$ cat config.mk
export PLATFORM = asap7
export DESIGN_NAME = reg_wb_scoreboard
export DESIGN_NICKNAME = d
export VERILOG_FILES = /design/src/rtl/risc_pkg.sv /design/src/rtl/wb_lq_fifo.sv /design/src/rtl/reg_wb_scoreboard.sv
export SDC_FILE = /design/constraint.sdc
export NUM_CORES = 1
export LEC_CHECK = 0
export ABC_CLOCK_PERIOD_IN_PS = 260
export BUFFER_PORTS_ARGS = -buffer_cell BUFx2_ASAP7_75t_R
export CORE_ASPECT_RATIO = 2
export CORE_UTILIZATION = 25
export CORNER = BC
export CTS_BUF_LIST = BUFx2_ASAP7_75t_R BUFx4_ASAP7_75t_R BUFx8_ASAP7_75t_R
export CTS_CLUSTER_SIZE = 28
export DETAILED_ROUTE_END_ITERATION = 7
export GPL_ROUTABILITY_DRIVEN = 0
export GPL_TIMING_DRIVEN = 0
export SYNTH_ARGS = -nofsm -noshare
export SYNTH_HDL_FRONTEND = slang
export SYNTH_HIERARCHICAL = 1
export SYNTH_MINIMUM_KEEP_SIZE = 0
export SYNTH_SLANG_ARGS = --single-unit
$ cat constraint.sdc
# times in ps, capacitances in fF
create_clock -name clk -period 260 [get_ports clk]
set_input_delay 52 -clock clk [delete_from_list [all_inputs] [get_ports clk]]
set_output_delay 52 -clock clk [all_outputs]
set_load 1 [all_outputs]
$ cat src/rtl/risc_pkg.sv
// Shared register-file constants and write-back types used by the
// write-back controller and its load-result queue.
package risc_pkg;

    localparam int REG_ADDR_WIDTH = 4;
    localparam int REG_DATA_WIDTH = 16;
    localparam int REG_NUMBER     = 16;

    typedef struct packed {
        logic [REG_ADDR_WIDTH-1:0] rd;
        logic [REG_DATA_WIDTH-1:0] data;
    } wb_entry_t;

    typedef enum logic [1:0] {
        SRC_NONE,
        SRC_ALU,
        SRC_LQ
    } wb_src_e;

endpackage

$ cat src/rtl/wb_lq_fifo.sv
// Synchronous FIFO of write-back entries buffering load results until the
// shared regfile write port is free. Async active-low reset clears control only.
module wb_lq_fifo
    import risc_pkg::*;
#(
    parameter int  DEPTH = 4,
    localparam int AW    = $clog2(DEPTH)
) (
    input  logic          clk,
    input  logic          rst,
    input  logic          push,
    input  wb_entry_t     push_data,
    input  logic          pop,
    output wb_entry_t     pop_data,
    output logic          full,
    output logic          empty,
    output logic [AW:0]   count
);

    wb_entry_t     mem_q [DEPTH];
    logic [AW-1:0] wr_ptr_q, wr_ptr_d;
    logic [AW-1:0] rd_ptr_q, rd_ptr_d;
    logic [AW:0]   count_q, count_d;
    logic          do_push, do_pop;

    assign full     = (count_q == (AW+1)'(DEPTH));
    assign empty    = (count_q == '0);
    assign count    = count_q;
    assign do_push  = push && !full;
    assign do_pop   = pop && !empty;
    assign pop_data = mem_q[rd_ptr_q];

    // Power-of-two depth lets the pointers wrap by plain overflow.
    always_comb begin
        wr_ptr_d = wr_ptr_q;
        rd_ptr_d = rd_ptr_q;
        count_d  = count_q;
        if (do_push) wr_ptr_d = wr_ptr_q + AW'(1);
        if (do_pop)  rd_ptr_d = rd_ptr_q + AW'(1);
        case ({do_push, do_pop})
            2'b10:   count_d = count_q + (AW+1)'(1);
            2'b01:   count_d = count_q - (AW+1)'(1);
            default: count_d = count_q;
        endcase
    end

    always_ff @(posedge clk or negedge rst) begin
        if (!rst) begin
            wr_ptr_q <= '0;
            rd_ptr_q <= '0;
            count_q  <= '0;
        end else begin
            wr_ptr_q <= wr_ptr_d;
            rd_ptr_q <= rd_ptr_d;
            count_q  <= count_d;
        end
    end

    always_ff @(posedge clk) begin
        if (do_push) mem_q[wr_ptr_q] <= push_data;
    end

endmodule

$ cat src/rtl/reg_wb_scoreboard.sv
// Regfile write-port arbiter (ALU over buffered loads) plus pending-register
// scoreboard for RAW/WAW stalls. Define WB_FWD_EN to add write-port forwarding.
module reg_wb_scoreboard #(
    parameter int REG_ADDR_WIDTH = risc_pkg::REG_ADDR_WIDTH,
    parameter int REG_DATA_WIDTH = risc_pkg::REG_DATA_WIDTH,
    parameter int REG_NUMBER     = risc_pkg::REG_NUMBER,
    parameter int LQ_DEPTH       = 4
) (
    input  logic                      clk,
    input  logic                      rst,
    input  logic                      iss_valid,
    input  logic [REG_ADDR_WIDTH-1:0] iss_rd,
    output logic                      iss_ready,
    input  logic [REG_ADDR_WIDTH-1:0] rs1_addr,
    input  logic [REG_ADDR_WIDTH-1:0] rs2_addr,
    output logic                      rs1_busy,
    output logic                      rs2_busy,
    input  logic                      alu_valid,
    input  logic [REG_ADDR_WIDTH-1:0] alu_rd,
    input  logic [REG_DATA_WIDTH-1:0] alu_data,
    input  logic                      mem_valid,
    output logic                      mem_ready,
    input  logic [REG_ADDR_WIDTH-1:0] mem_rd,
    input  logic [REG_DATA_WIDTH-1:0] mem_data,
`ifdef WB_FWD_EN
    output logic                      rs1_fwd_valid,
    output logic [REG_DATA_WIDTH-1:0] rs1_fwd_data,
    output logic                      rs2_fwd_valid,
    output logic [REG_DATA_WIDTH-1:0] rs2_fwd_data,
`endif
    output logic [REG_ADDR_WIDTH-1:0] rd_addr,
    output logic [REG_DATA_WIDTH-1:0] rd_data,
    output logic                      RegWEn
);

    localparam int LQ_CNT_W = $clog2(LQ_DEPTH) + 1;

    risc_pkg::wb_entry_t lq_push_data, lq_head, sel_entry;
    risc_pkg::wb_src_e   sel_src;
    logic                lq_push, lq_pop, lq_full, lq_empty;
    logic [LQ_CNT_W-1:0] lq_count;

    logic [REG_ADDR_WIDTH-1:0] rd_addr_q, rd_addr_d;
    logic [REG_DATA_WIDTH-1:0] rd_data_q, rd_data_d;
    logic                      wen_q, wen_d;
    logic [REG_NUMBER-1:0]     pending_q, pending_d;
    logic                      rs1_pend, rs2_pend;

    // Full means no push even if a pop frees a slot on the same edge.
    assign mem_ready         = (lq_count != LQ_CNT_W'(LQ_DEPTH));
    assign lq_push           = mem_valid && !lq_full;
    assign lq_push_data.rd   = mem_rd;
    assign lq_push_data.data = mem_data;

    wb_lq_fifo #(
        .DEPTH (LQ_DEPTH)
    ) u_lq (
        .clk       (clk),
        .rst       (rst),
        .push      (lq_push),
        .push_data (lq_push_data),
        .pop       (lq_pop),
        .pop_data  (lq_head),
        .full      (lq_full),
        .empty     (lq_empty),
        .count     (lq_count)
    );

    always_comb begin
        sel_src   = risc_pkg::SRC_NONE;
        sel_entry = lq_head;
        if (alu_valid) begin
            sel_src        = risc_pkg::SRC_ALU;
            sel_entry.rd   = alu_rd;
            sel_entry.data = alu_data;
        end else if (!lq_empty) begin
            sel_src = risc_pkg::SRC_LQ;
        end
    end

    assign lq_pop = (sel_src == risc_pkg::SRC_LQ);

    // r0 results still consume their slot but never raise the write enable.
    always_comb begin
        wen_d     = 1'b0;
        rd_addr_d = rd_addr_q;
        rd_data_d = rd_data_q;
        if (sel_src != risc_pkg::SRC_NONE) begin
            wen_d     = (sel_entry.rd != '0);
            rd_addr_d = sel_entry.rd;
            rd_data_d = sel_entry.data;
        end
    end

    // Clear on the regfile write edge; a same-edge set overrides it.
    always_comb begin
        pending_d = pending_q;
        if (wen_q) pending_d[rd_addr_q] = 1'b0;
        if (iss_valid && iss_ready && (iss_rd != '0)) pending_d[iss_rd] = 1'b1;
    end

    always_ff @(posedge clk or negedge rst) begin
        if (!rst) begin
            rd_addr_q <= '0;
            rd_data_q <= '0;
            wen_q     <= 1'b0;
            pending_q <= '0;
        end else begin
            rd_addr_q <= rd_addr_d;
            rd_data_q <= rd_data_d;
            wen_q     <= wen_d;
            pending_q <= pending_d;
        end
    end

    assign rd_addr   = rd_addr_q;
    assign rd_data   = rd_data_q;
    assign RegWEn    = wen_q;
    assign iss_ready = !pending_q[iss_rd];
    assign rs1_pend  = pending_q[rs1_addr] && (rs1_addr != '0);
    assign rs2_pend  = pending_q[rs2_addr] && (rs2_addr != '0);

`ifdef WB_FWD_EN
    assign rs1_fwd_valid = wen_q && (rd_addr_q == rs1_addr) && (rs1_addr != '0);
    assign rs2_fwd_valid = wen_q && (rd_addr_q == rs2_addr) && (rs2_addr != '0);
    assign rs1_fwd_data  = rd_data_q;
    assign rs2_fwd_data  = rd_data_q;
    assign rs1_busy      = rs1_pend && !rs1_fwd_valid;
    assign rs2_busy      = rs2_pend && !rs2_fwd_valid;
`else
    assign rs1_busy      = rs1_pend;
    assign rs2_busy      = rs2_pend;
`endif

endmodule

==> impl_metrics.py, run 1 <==
metrics = {
    "synthesis": {
        "netlist_area_um2": 98.18,
        "syn_inst": 777,
        "synth_xor_area_share_pct": 0.8316,
        "avgSynthCellArea_um2": 0.1264,
        "synth_ff_type": "DFFHQNx1",
        "ys_ff_latch": 124,
        "synth-compound-area-share_pct": 25.68,
        "ys_seq_area_share_pct": 40.75,
        "synth_adder_area_share_pct": 0,
        "synth_comb_area_leader": "compound AO/OA/AOI/OAI gates",
        "ys_async_sr_fraction_pct": 35.48,
        "synthSimpleGateAreaFrac_pct": 22.45,
        "synth_warnings": 33,
        "ys_types": 29,
    },
    "layout": {
        "num_antenna_cells": 0,
        "finalNetCount": 980,
        "syn2layout_area_growth_pct": 20.15,
        "drive_gt1_share_pct": 40.38,
        "final_core_util_pct": 30.33,
        "fillCellCount": 1923,
    },
    "detailed_routing": {
        "via_per_inst": 6.065,
        "antenna_left": 0,
        "routedWlPerCell_um": 2.163,
        "drc": 0,
        "firstDrtPassIters": 3,
        "drt-initial-drc-count": 97,
        "drt_wl_total_mm": 2.470,
        "vias": 6926,
    },
    "clock_tree": {
        "htree_levels": 4,
        "cts_sinks": 124,
        "clk_pin_slew_ps": 14,
        "max-clock-path-buffers": 2,
        "cts_tree": "built",
        "cts_root_buffer": "BUFx8",
        "clk_latency_ps": 49,
        "cts_hold_buf": 0,
        "cts_buffers": 17,
    },
    "power": {
        "leakage_nw": 65.83,
        "netSwitchingFraction_pct": 36.03,
        "vdd_drop_max_mv": 7.841,
        "pwr-share-comb_pct": 49.8,
        "p_int_mw": 2.954,
        "power.total_mw": 4.618,
        "cellPowerDensity_mw_per_mm2": 39140,
        "p_switching_mw": 1.664,
        "power_frac_seq_pct": 34.5,
        "p_clk_share_pct": 15.7,
    },
    "flow_run": {
        "cap_viol_max_count": 0,
    },
    "critical_path": {
        "crit_chain": "NAND2x1, OA211x2, OR3x1, OA211x2, NOR2x1, BUFx3",
        "crit_path_top_delay_cell": "DFFASRHQNx1",
        "crit_type": "reg -> out",
        "start_kind": "flop",
        "cp.arrival_ps": 205,
        "critical_path_buf_inv_count": 1,
        "critical_path.max_stage_delay_ps": 54,
        "cp_top_family": "flip-flops",
        "critPathCaptureType": "primary output",
        "path_common_cell": "OA211x2",
        "r2r_slack_ps": 22,
        "worstPathMaxFanout": 4,
        "worst_ep_required_time_ps": 208,
    },
    "floorplan": {
        "core-area_um2": 389.0,
        "fp-row-count": 103,
        "start_util_pct": 25.24,
        "die-area_um2": 480.7,
        "die_w_um": 16.01,
        "die_y_um": 30.02,
        "io_pins": 82,
    },
    "timing": {
        "hold_viol": 0,
        "final.min_clock_period_ps": 256.9,
        "clock_skew_ps": 3.450,
        "clock.fmax_mhz": 3892,
        "grt_setup_unrepaired": "yes",
        "finalSetupViolations": 0,
        "setup_ws_ps": 3.093,
        "hold_ws_ps": 14.92,
        "min_period_over_period_pct": 98.81,
        "tightestPinTransition_ps": 190.6,
        "drv_slew": 0,
        "maxSlewHeadroom_pct": 40.45,
    },
    "grt": {
        "use_m4_pct": 2.013,
        "grt_pass1_vias": 6810,
        "grt_pass1_wl_mm": 3.694,
        "grt-busiest-layer": "M3",
        "grt_overflow": 0,
        "grt_usage_pct": 6.302,
        "gr-usage-m3_pct": 15.14,
        "grt_max_degree": 45,
        "use_m2_pct": 11.24,
    },
    "run_status": {
        "status": "complete, no violations",
    },
    "min_path": {
        "hp-class": "in -> reg",
    },
    "placement": {
        "portBuffers": 77,
        "hpwlAfterDp_mm": 1.915,
        "place_ws_ps": 8.636,
    },
}
[stage by stage]
stage	cells	TNS [ps]	area (um^2)
after floorplan	819	0	100.0
after global placement	1102	0	111.6
after detailed placement	1102	0	111.6
after CTS	1142	0	117.9
after global routing	1142	-5.457	118.0
final	1142	0	118.0
[flip-flops by register name, summed over array words and instances (netlist names)]
name           cells
u_lq/mem_q        80
pending_q         16
rd_data           16
rd_addr            4
u_lq/count         3
u_lq/rd_ptr_q      2
u_lq/wr_ptr_q      2
RegWEn             1
[cell usage after synthesis (all sizes together), types with 7 or more instances]
cell type  number  area [um^2]
AO21          163        15.43
INV            96        4.199
DFFHQN         80        23.33
NAND2          69        6.094
NOR2           69        6.036
BUF            53        5.817
OA211          47        5.482
DFFASRHQN      44        16.68
AND2           43        3.762
AND3           28        2.449
OA21           27        2.756
OR3            14        1.225
AND4            9       0.9185
OAI21           8       0.9331
OR5             7       0.8165
[layer usage]
| metal | wire, um | part of all wire, % |
|---|---|---|
| M7 | 0 | 0 |
| M2 | 845 | 34 |
| M6 | 0 | 0 |
| M5 | 58 | 2.3 |
| M4 | 168 | 6.8 |
| M3 | 1397 | 57 |
[area by class of cell]
type	count	area, um^2	area share (%)
buffer	53	5.817	4.931
clock buffer	18	3.149	2.670
clock inverter	14	2.435	2.064
inverter	96	4.199	3.560
multi-input combinational	502	48.07	40.75
sequential	124	40.01	33.91
tap	206	6.007	5.092
tie	44	1.925	1.631
timing repair buffer	85	6.357	5.389
[power groups by stage]
stage | registers (mW) | logic, mW | clock network (mW)
finish | 1.59 | 2.30 | 0.723
global route | 1.61 | 2.41 | 0.757
CTS | 1.59 | 2.31 | 0.735
detailed placement | 1.62 | 2.26 | 0
global placement | 1.62 | 2.25 | 0
floorplan | 1.60 | 1.93 | 0
[kinds of logic after synthesis]
kind of cell              Yosys count
AOI/OAI and AO/OA                 250
and+or+nand+nor                   247
buffers and inverters             149
DFF                               124
xor gates and xnor gates            5
other                               2
[worst paths after layout]
path | from | end | cells after the start
setup / recovery | pending_q[7]$_DFF_PN0_ | iss_ready | 6
hold / removal | alu_data[3] | rd_data[3]$_DFFE_PN0P_ | 2
setup reg to reg | u_lq/count[2]$_DFFE_PN0P_ | u_lq/count[2]$_DFFE_PN0P_ | 9
hold reg to reg | pending_q[0]$_DFF_PN0_ | pending_q[0]$_DFF_PN0_ | 1
max in group asynchronous | rst | rd_data[6]$_DFFE_PN0P_ | 1
min in group asynchronous | rst | rd_data[13]$_DFFE_PN0P_ | 1
[cells in the final DEF, fill, tap and decap left out, types with 7 or more instances in the layout]
master       Yosys  routed
BUFx2           27     101
INVx1           96      96
AO21x1          83      83
AO21x2          80      80
DFFHQNx1        80      80
NOR2x1          69      69
NAND2x1         68      68
OA211x2         47      47
DFFASRHQNx1     44      44
TIEHIx1          2      44
AND2x2          43      43
AND3x1          28      28
OA21x2          27      27
BUFx3           13      24
BUFx8            0      18
OR3x1           14      14
AND4x1           9       9
OAI21x1          8       8
BUFx12f          7       7
OR5x1            7       7
[what timing repair did]
action | 4_1_cts | 5_1_grt
pin swaps | 0 | 3
resized for setup | 0 | 3
setup buffers | 8 | 0
setup endpoints to repair | 3 | 3
(Power assumes the default switching activity.)
==> run 2, diff against run 1 <==
--- a/config.mk
+++ b/config.mk
@@ -6,7 +6,7 @@
 export NUM_CORES = 1
 export LEC_CHECK = 0
 export ABC_CLOCK_PERIOD_IN_PS = 260
-export BUFFER_PORTS_ARGS = -buffer_cell BUFx2_ASAP7_75t_R
+export BUFFER_PORTS_ARGS = -buffer_cell BUFx4_ASAP7_75t_R
 export CORE_ASPECT_RATIO = 2
 export CORE_UTILIZATION = 25
 export CORNER = BC
==> run 2 against run 1 <==
Compared with the run above:
- the flow now finishes with violations (negative setup slack)
- global-route usage hardly changed
- die area stayed put
- non-clock buffer count fell by 1
- critical path type unchanged
- register-to-register slack about the same
==> impl_metrics.py, run 2 (same netlist as run 1, synthesis figures left out) <==
metrics = {
    "clock_tree": {
        "htree_levels": 4,
        "cts_root_buffer": "BUFx8",
        "clk_latency_ps": 50,
        "max-clock-path-buffers": 2,
        "cts_sinks": 124,
        "clk_pin_slew_ps": 14,
        "cts_hold_buf": 0,
        "cts_tree": "built",
        "cts_buffers": 17,
    },
    "timing": {
        "fin_tns_setup_ps": -1.253,
        "drv_slew": 0,
        "clock_skew_ps": 3.470,
        "clock.fmax_mhz": 3828,
        "setup_ws_ps": -1.253,
        "maxSlewHeadroom_pct": 63.64,
        "tightestPinTransition_ps": 116.4,
        "hold_viol": 0,
        "grt_setup_unrepaired": "yes",
        "hold_ws_ps": 14.41,
        "final.min_clock_period_ps": 261.3,
        "min_period_over_period_pct": 100.5,
        "finalSetupViolations": 1,
    },
    "layout": {
        "syn2layout_area_growth_pct": 22.41,
        "layout_commonest_cell": "INVx1",
        "final_cell_mix": "INVx1, AO21x1, AO21x2, DFFHQNx1, BUFx4",
        "top_register": "u_lq/mem_q",
        "final_core_util_pct": 30.90,
        "fin_cells": 1141,
        "drive_gt1_share_pct": 40.43,
        "final_cell_area_um2": 120.2,
        "finalNetCount": 979,
        "num_antenna_cells": 0,
        "largest_reg_flops": 80,
        "fillCellCount": 1891,
    },
    "detailed_routing": {
        "firstDrtPassIters": 4,
        "drt-initial-drc-count": 114,
        "drt_wl_total_mm": 2.482,
        "antenna_left": 0,
        "via_per_inst": 6.145,
        "routedWlPerCell_um": 2.175,
        "vias": 7012,
        "drc": 0,
    },
    "placement": {
        "post-place-cells": 1102,
        "hpwlAfterDp_mm": 1.912,
        "place_ws_ps": 4.720,
        "portBuffers": 77,
        "place_area_um2": 113.9,
    },
    "critical_path": {
        "start_kind": "flop",
        "critical_path.max_stage_delay_ps": 54,
        "cp_top_family": "compound AO/OA/AOI/OAI gates",
        "crit_path_top_delay_cell": "DFFASRHQNx1",
        "path_common_cell": "OA211x2",
        "crit_type": "reg -> out",
        "critical_path_buf_inv_count": 1,
        "worst_ep_required_time_ps": 208,
        "critPathCaptureType": "primary output",
        "worstPathMaxFanout": 4,
        "cp.arrival_ps": 209,
        "crit_chain": "NAND2x1, OA211x2, OR3x1, OA211x2, NOR2x1, BUFx4f",
    },
    "run_status": {
        "violations": "negative setup slack",
        "status": "finished with violations",
    },
    "power": {
        "power.total_mw": 4.650,
        "cellPowerDensity_mw_per_mm2": 38690,
        "vdd_drop_max_mv": 7.007,
        "leakage_nw": 68.09,
    },
    "min_path": {
        "hp-class": "in -> async",
    },
    "flow_run": {
        "cap_viol_max_count": 0,
    },
    "floorplan": {
        "core-area_um2": 389.0,
        "start_util_pct": 25.24,
        "io_pins": 82,
        "die_w_um": 16.01,
        "die-area_um2": 480.7,
        "fp-row-count": 103,
        "die_y_um": 30.02,
    },
    "grt": {
        "grt_pass1_wl_mm": 3.714,
        "grt_pass1_vias": 6825,
        "grt_usage_pct": 6.346,
        "grt_max_degree": 45,
        "grt_overflow": 0,
    },
}
-- run 2: area by class of cell --
type                       count  area (um^2)  share of cell area [%]
multi-input combinational    502        48.07                   40.00
sequential                   124        40.01                   33.29
timing repair buffer          84        8.515                   7.085
tap                          206        6.007                   4.998
buffer                        53        5.817                   4.840
inverter                      96        4.214                   3.506
clock buffer                  17        2.974                   2.475
clock inverter                15        2.654                   2.208
tie                           44        1.925                   1.601
-- run 2: layer usage --
metal | wire length, um | track usage [%] | vias up
M1 | - | - | 2821
M2 | 810 | 11.19 | 3852
M3 | 1433 | 15.30 | 297
M4 | 182 | 2.134 | 42
M5 | 56 | 1.774 | 0
M6 | 0 | 0 | 0
M7 | 0 | 0 | -
-- run 2: path summary, 6_finish.rpt --
path | end | from | cells after the start | slack, ps
worst max-delay path | iss_ready | pending_q[5]$_DFF_PN0_ | 6 | -1
worst min-delay path | u_lq/count[0]$_DFFE_PN0P_ | rst | 1 | 14
worst max register to register | u_lq/count[2]$_DFFE_PN0P_ | u_lq/count[2]$_DFFE_PN0P_ | 9 | 23
worst min register to register | pending_q[0]$_DFF_PN0_ | pending_q[0]$_DFF_PN0_ | 1 | 37
max in group asynchronous | rd_data[2]$_DFFE_PN0P_ | rst | 1 | 211
min in group clk | rd_data[0]$_DFFE_PN0P_ | alu_data[0] | 2 | 21
-- run 2: repair_timing --
| item | CTS | global route |
|---|---|---|
| pin swaps | 1 | 8 |
| cloned | 0 | 0 |
| setup endpoints to repair | 3 | 3 |
| setup buffers | 7 | 0 |
| gates resized for setup | 1 | 3 |
-- run 2: report_power, final --
| part | switching (mW) | total (mW) | internal, mW |
|---|---|---|---|
| combinational | 1.04 | 2.35 | 1.31 |
| sequential | 0.264 | 1.59 | 1.33 |
| clock | 0.365 | 0.708 | 0.343 |
==> run 3, diff against run 2 <==
--- a/config.mk
+++ b/config.mk
@@ -15,6 +15,8 @@
 export DETAILED_ROUTE_END_ITERATION = 7
 export GPL_ROUTABILITY_DRIVEN = 0
 export GPL_TIMING_DRIVEN = 0
+export RECOVER_POWER = 100
+export SETUP_SLACK_MARGIN = 2.0
 export SYNTH_ARGS = -nofsm -noshare
 export SYNTH_HDL_FRONTEND = slang
 export SYNTH_HIERARCHICAL = 1
==> run 3 against run 2 <==
Compared with the run above:
- the flow still finishes with violations (negative setup slack)
- highest routed layer unchanged
- clock skew is 0.11 ps higher
- flip-flop and latch count did not move
- largest cell class unchanged
- largest power group unchanged
- design area is 0.38% lower
- sequential share of layout area rose by 0.13 points
- maximum frequency about the same
- critical path depth did not move
- register-to-register slack got worse by 5 ps
- first-iteration DRC count rose by 0.88%
==> impl_metrics.py, run 3 (same netlist as run 1, synthesis figures left out) <==
metrics = {
    "clock_tree": {
        "clk_latency_ps": 49,
        "cts_buffers": 17,
        "cts_hold_buf": 0,
        "cts_tree": "built",
        "htree_levels": 4,
        "clk_pin_slew_ps": 13,
        "cts_sinks": 124,
        "max-clock-path-buffers": 2,
        "cts_root_buffer": "BUFx8",
    },
    "grt": {
        "grt_pass1_vias": 6814,
        "grt_max_degree": 45,
        "grt_overflow": 0,
        "grt_usage_pct": 6.343,
        "grt_pass1_wl_mm": 3.713,
    },
    "layout": {
        "final_core_util_pct": 30.78,
        "num_antenna_cells": 0,
        "top_register": "u_lq/mem_q",
        "drive_gt1_share_pct": 40.43,
        "fin_cells": 1141,
        "finalNetCount": 979,
        "layout_commonest_cell": "INVx1",
        "syn2layout_area_growth_pct": 21.95,
        "largest_reg_flops": 80,
        "final_cell_mix": "INVx1, AO21x1, AO21x2, DFFHQNx1, BUFx4",
    },
    "detailed_routing": {
        "via_per_inst": 6.200,
        "drc": 0,
        "routedWlPerCell_um": 2.177,
        "drt-initial-drc-count": 115,
        "drt_wl_total_mm": 2.484,
        "vias": 7074,
        "firstDrtPassIters": 4,
        "antenna_left": 0,
    },
    "power": {
        "netSwitchingFraction_pct": 35.98,
        "p_int_mw": 2.964,
        "power_frac_seq_pct": 34.4,
        "pwr-share-comb_pct": 50.3,
        "p_switching_mw": 1.665,
        "cellPowerDensity_mw_per_mm2": 38660,
        "vdd_drop_max_mv": 6.993,
        "leakage_nw": 67.33,
        "p_clk_share_pct": 15.3,
    },
    "timing": {
        "final.min_clock_period_ps": 261.2,
        "clock.fmax_mhz": 3828,
        "grt_setup_unrepaired": "yes",
        "clock_skew_ps": 3.582,
        "drv_slew": 0,
        "min_period_over_period_pct": 100.5,
        "hold_viol": 0,
        "finalSetupViolations": 1,
        "tightestPinTransition_ps": 172.9,
        "maxSlewHeadroom_pct": 45.96,
        "setup_ws_ps": -1.226,
    },
    "critical_path": {
        "crit_path_top_delay_cell": "DFFASRHQNx1",
        "critical_path.max_stage_delay_ps": 54,
        "worstPathMaxFanout": 4,
        "path_common_cell": "OA211x2",
        "crit_chain": "NAND2x1, OA211x2, OR3x1, OA211x2, NOR2x1, BUFx4f",
        "worst_ep_required_time_ps": 208,
        "critical_path_buf_inv_count": 1,
        "critPathCaptureType": "primary output",
        "crit_type": "reg -> out",
        "cp.arrival_ps": 209,
        "start_kind": "flop",
        "cp_top_family": "compound AO/OA/AOI/OAI gates",
    },
    "floorplan": {
        "die-area_um2": 480.7,
        "core-area_um2": 389.0,
        "die_y_um": 30.02,
        "die_w_um": 16.01,
        "start_util_pct": 25.24,
        "io_pins": 82,
        "fp-row-count": 103,
    },
    "placement": {
        "hpwlAfterDp_mm": 1.912,
        "portBuffers": 77,
        "post-place-cells": 1102,
    },
    "run_status": {
        "status": "finished with violations",
        "violations": "negative setup slack",
    },
    "min_path": {
        "hp-class": "in -> reg",
    },
    "flow_run": {
        "cap_viol_max_count": 0,
    },
}
## run 3: cell count changes in the layout (fill, tap and decap cells not counted)
cell / change
BUFx2: +18
BUFx4: -1
BUFx6f: -3
BUFx3: -14
## run 3: routing by layer
layer,routed length (um),global-route usage [%],vias up
M7,0,0,-
M6,0,0,0
M5,56,1.774,0
M4,185,2.142,41
M3,1437,15.30,301
M2,805,11.18,3911
M1,-,-,2821
## run 3: final cells by class
type | instances | area [um^2]
plain buffers | 53 | 5.424
flip-flops and latches | 124 | 40.01
inverters | 96 | 4.214
tie cells | 44 | 1.925
well taps | 206 | 6.007
multi-input cells | 502 | 48.07
fillers | 1901 | 269.2
repair buffers | 84 | 8.456
clock buffers | 17 | 2.974
clock inverters | 15 | 2.654
## run 3: power groups by stage
stage	registers [mW]	clock network (mW)	logic, mW
after floorplan	1.60	0	1.93
after global placement	1.62	0	2.30
after detailed placement	1.62	0	2.31
after CTS	1.59	0.716	2.36
after global routing	1.61	0.739	2.43
final	1.59	0.708	2.33
## run 3: worst reg2reg max path, stage delays in order (launching register included)
cell,delay (ps)
DFFASRHQNx1,42
BUFx2,25
AND3x1,21
BUFx2,20
BUFx2,28
NOR2x1,21
INVx1,26
AND5x1,33
AO21x1,14
AOI21x1,7
## run 3: what timing repair did
item	CTS	global route
setup buffers	7	0
gates resized for setup	2	2
setup endpoints to repair	3	3
pin swaps	6	9
## run 3: path summary, 6_finish.rpt
| path | start | cells past startpoint | end | slack (ps) |
|---|---|---|---|---|
| hold reg to reg | pending_q[0]$_DFF_PN0_ | 1 | pending_q[0]$_DFF_PN0_ | 37 |
| setup / recovery | pending_q[5]$_DFF_PN0_ | 6 | iss_ready | -1 |
| max in group asynchronous | rst | 1 | rd_data[2]$_DFFE_PN0P_ | 189 |
| hold / removal | alu_data[0] | 2 | rd_data[0]$_DFFE_PN0P_ | 21 |
| setup reg to reg | u_lq/count[2]$_DFFE_PN0P_ | 9 | u_lq/count[2]$_DFFE_PN0P_ | 18 |
| min in group asynchronous | rst | 1 | u_lq/count[0]$_DFFE_PN0P_ | 30 |
## run 3: metrics by stage
step | area [um^2] | setup slack [ps] | power (mW) | TNS (ps) | hold slack [ps]
3_5_place_dp | 113.9 | 4.720 | 3.937 | 0 | 37.18
3_3_place_gp | 113.9 | 4.941 | 3.921 | 0 | 36.86
6_report | 119.7 | -1.226 | 4.629 | -1.226 | 21.00
2_1_floorplan | 100.0 | 29.73 | 3.527 | 0 | 35.10
4_1_cts | 120.2 | -3.443 | 4.671 | -5.032 | 14.15
5_1_grt | 119.7 | -7.710 | 4.786 | -13.93 | 18.05
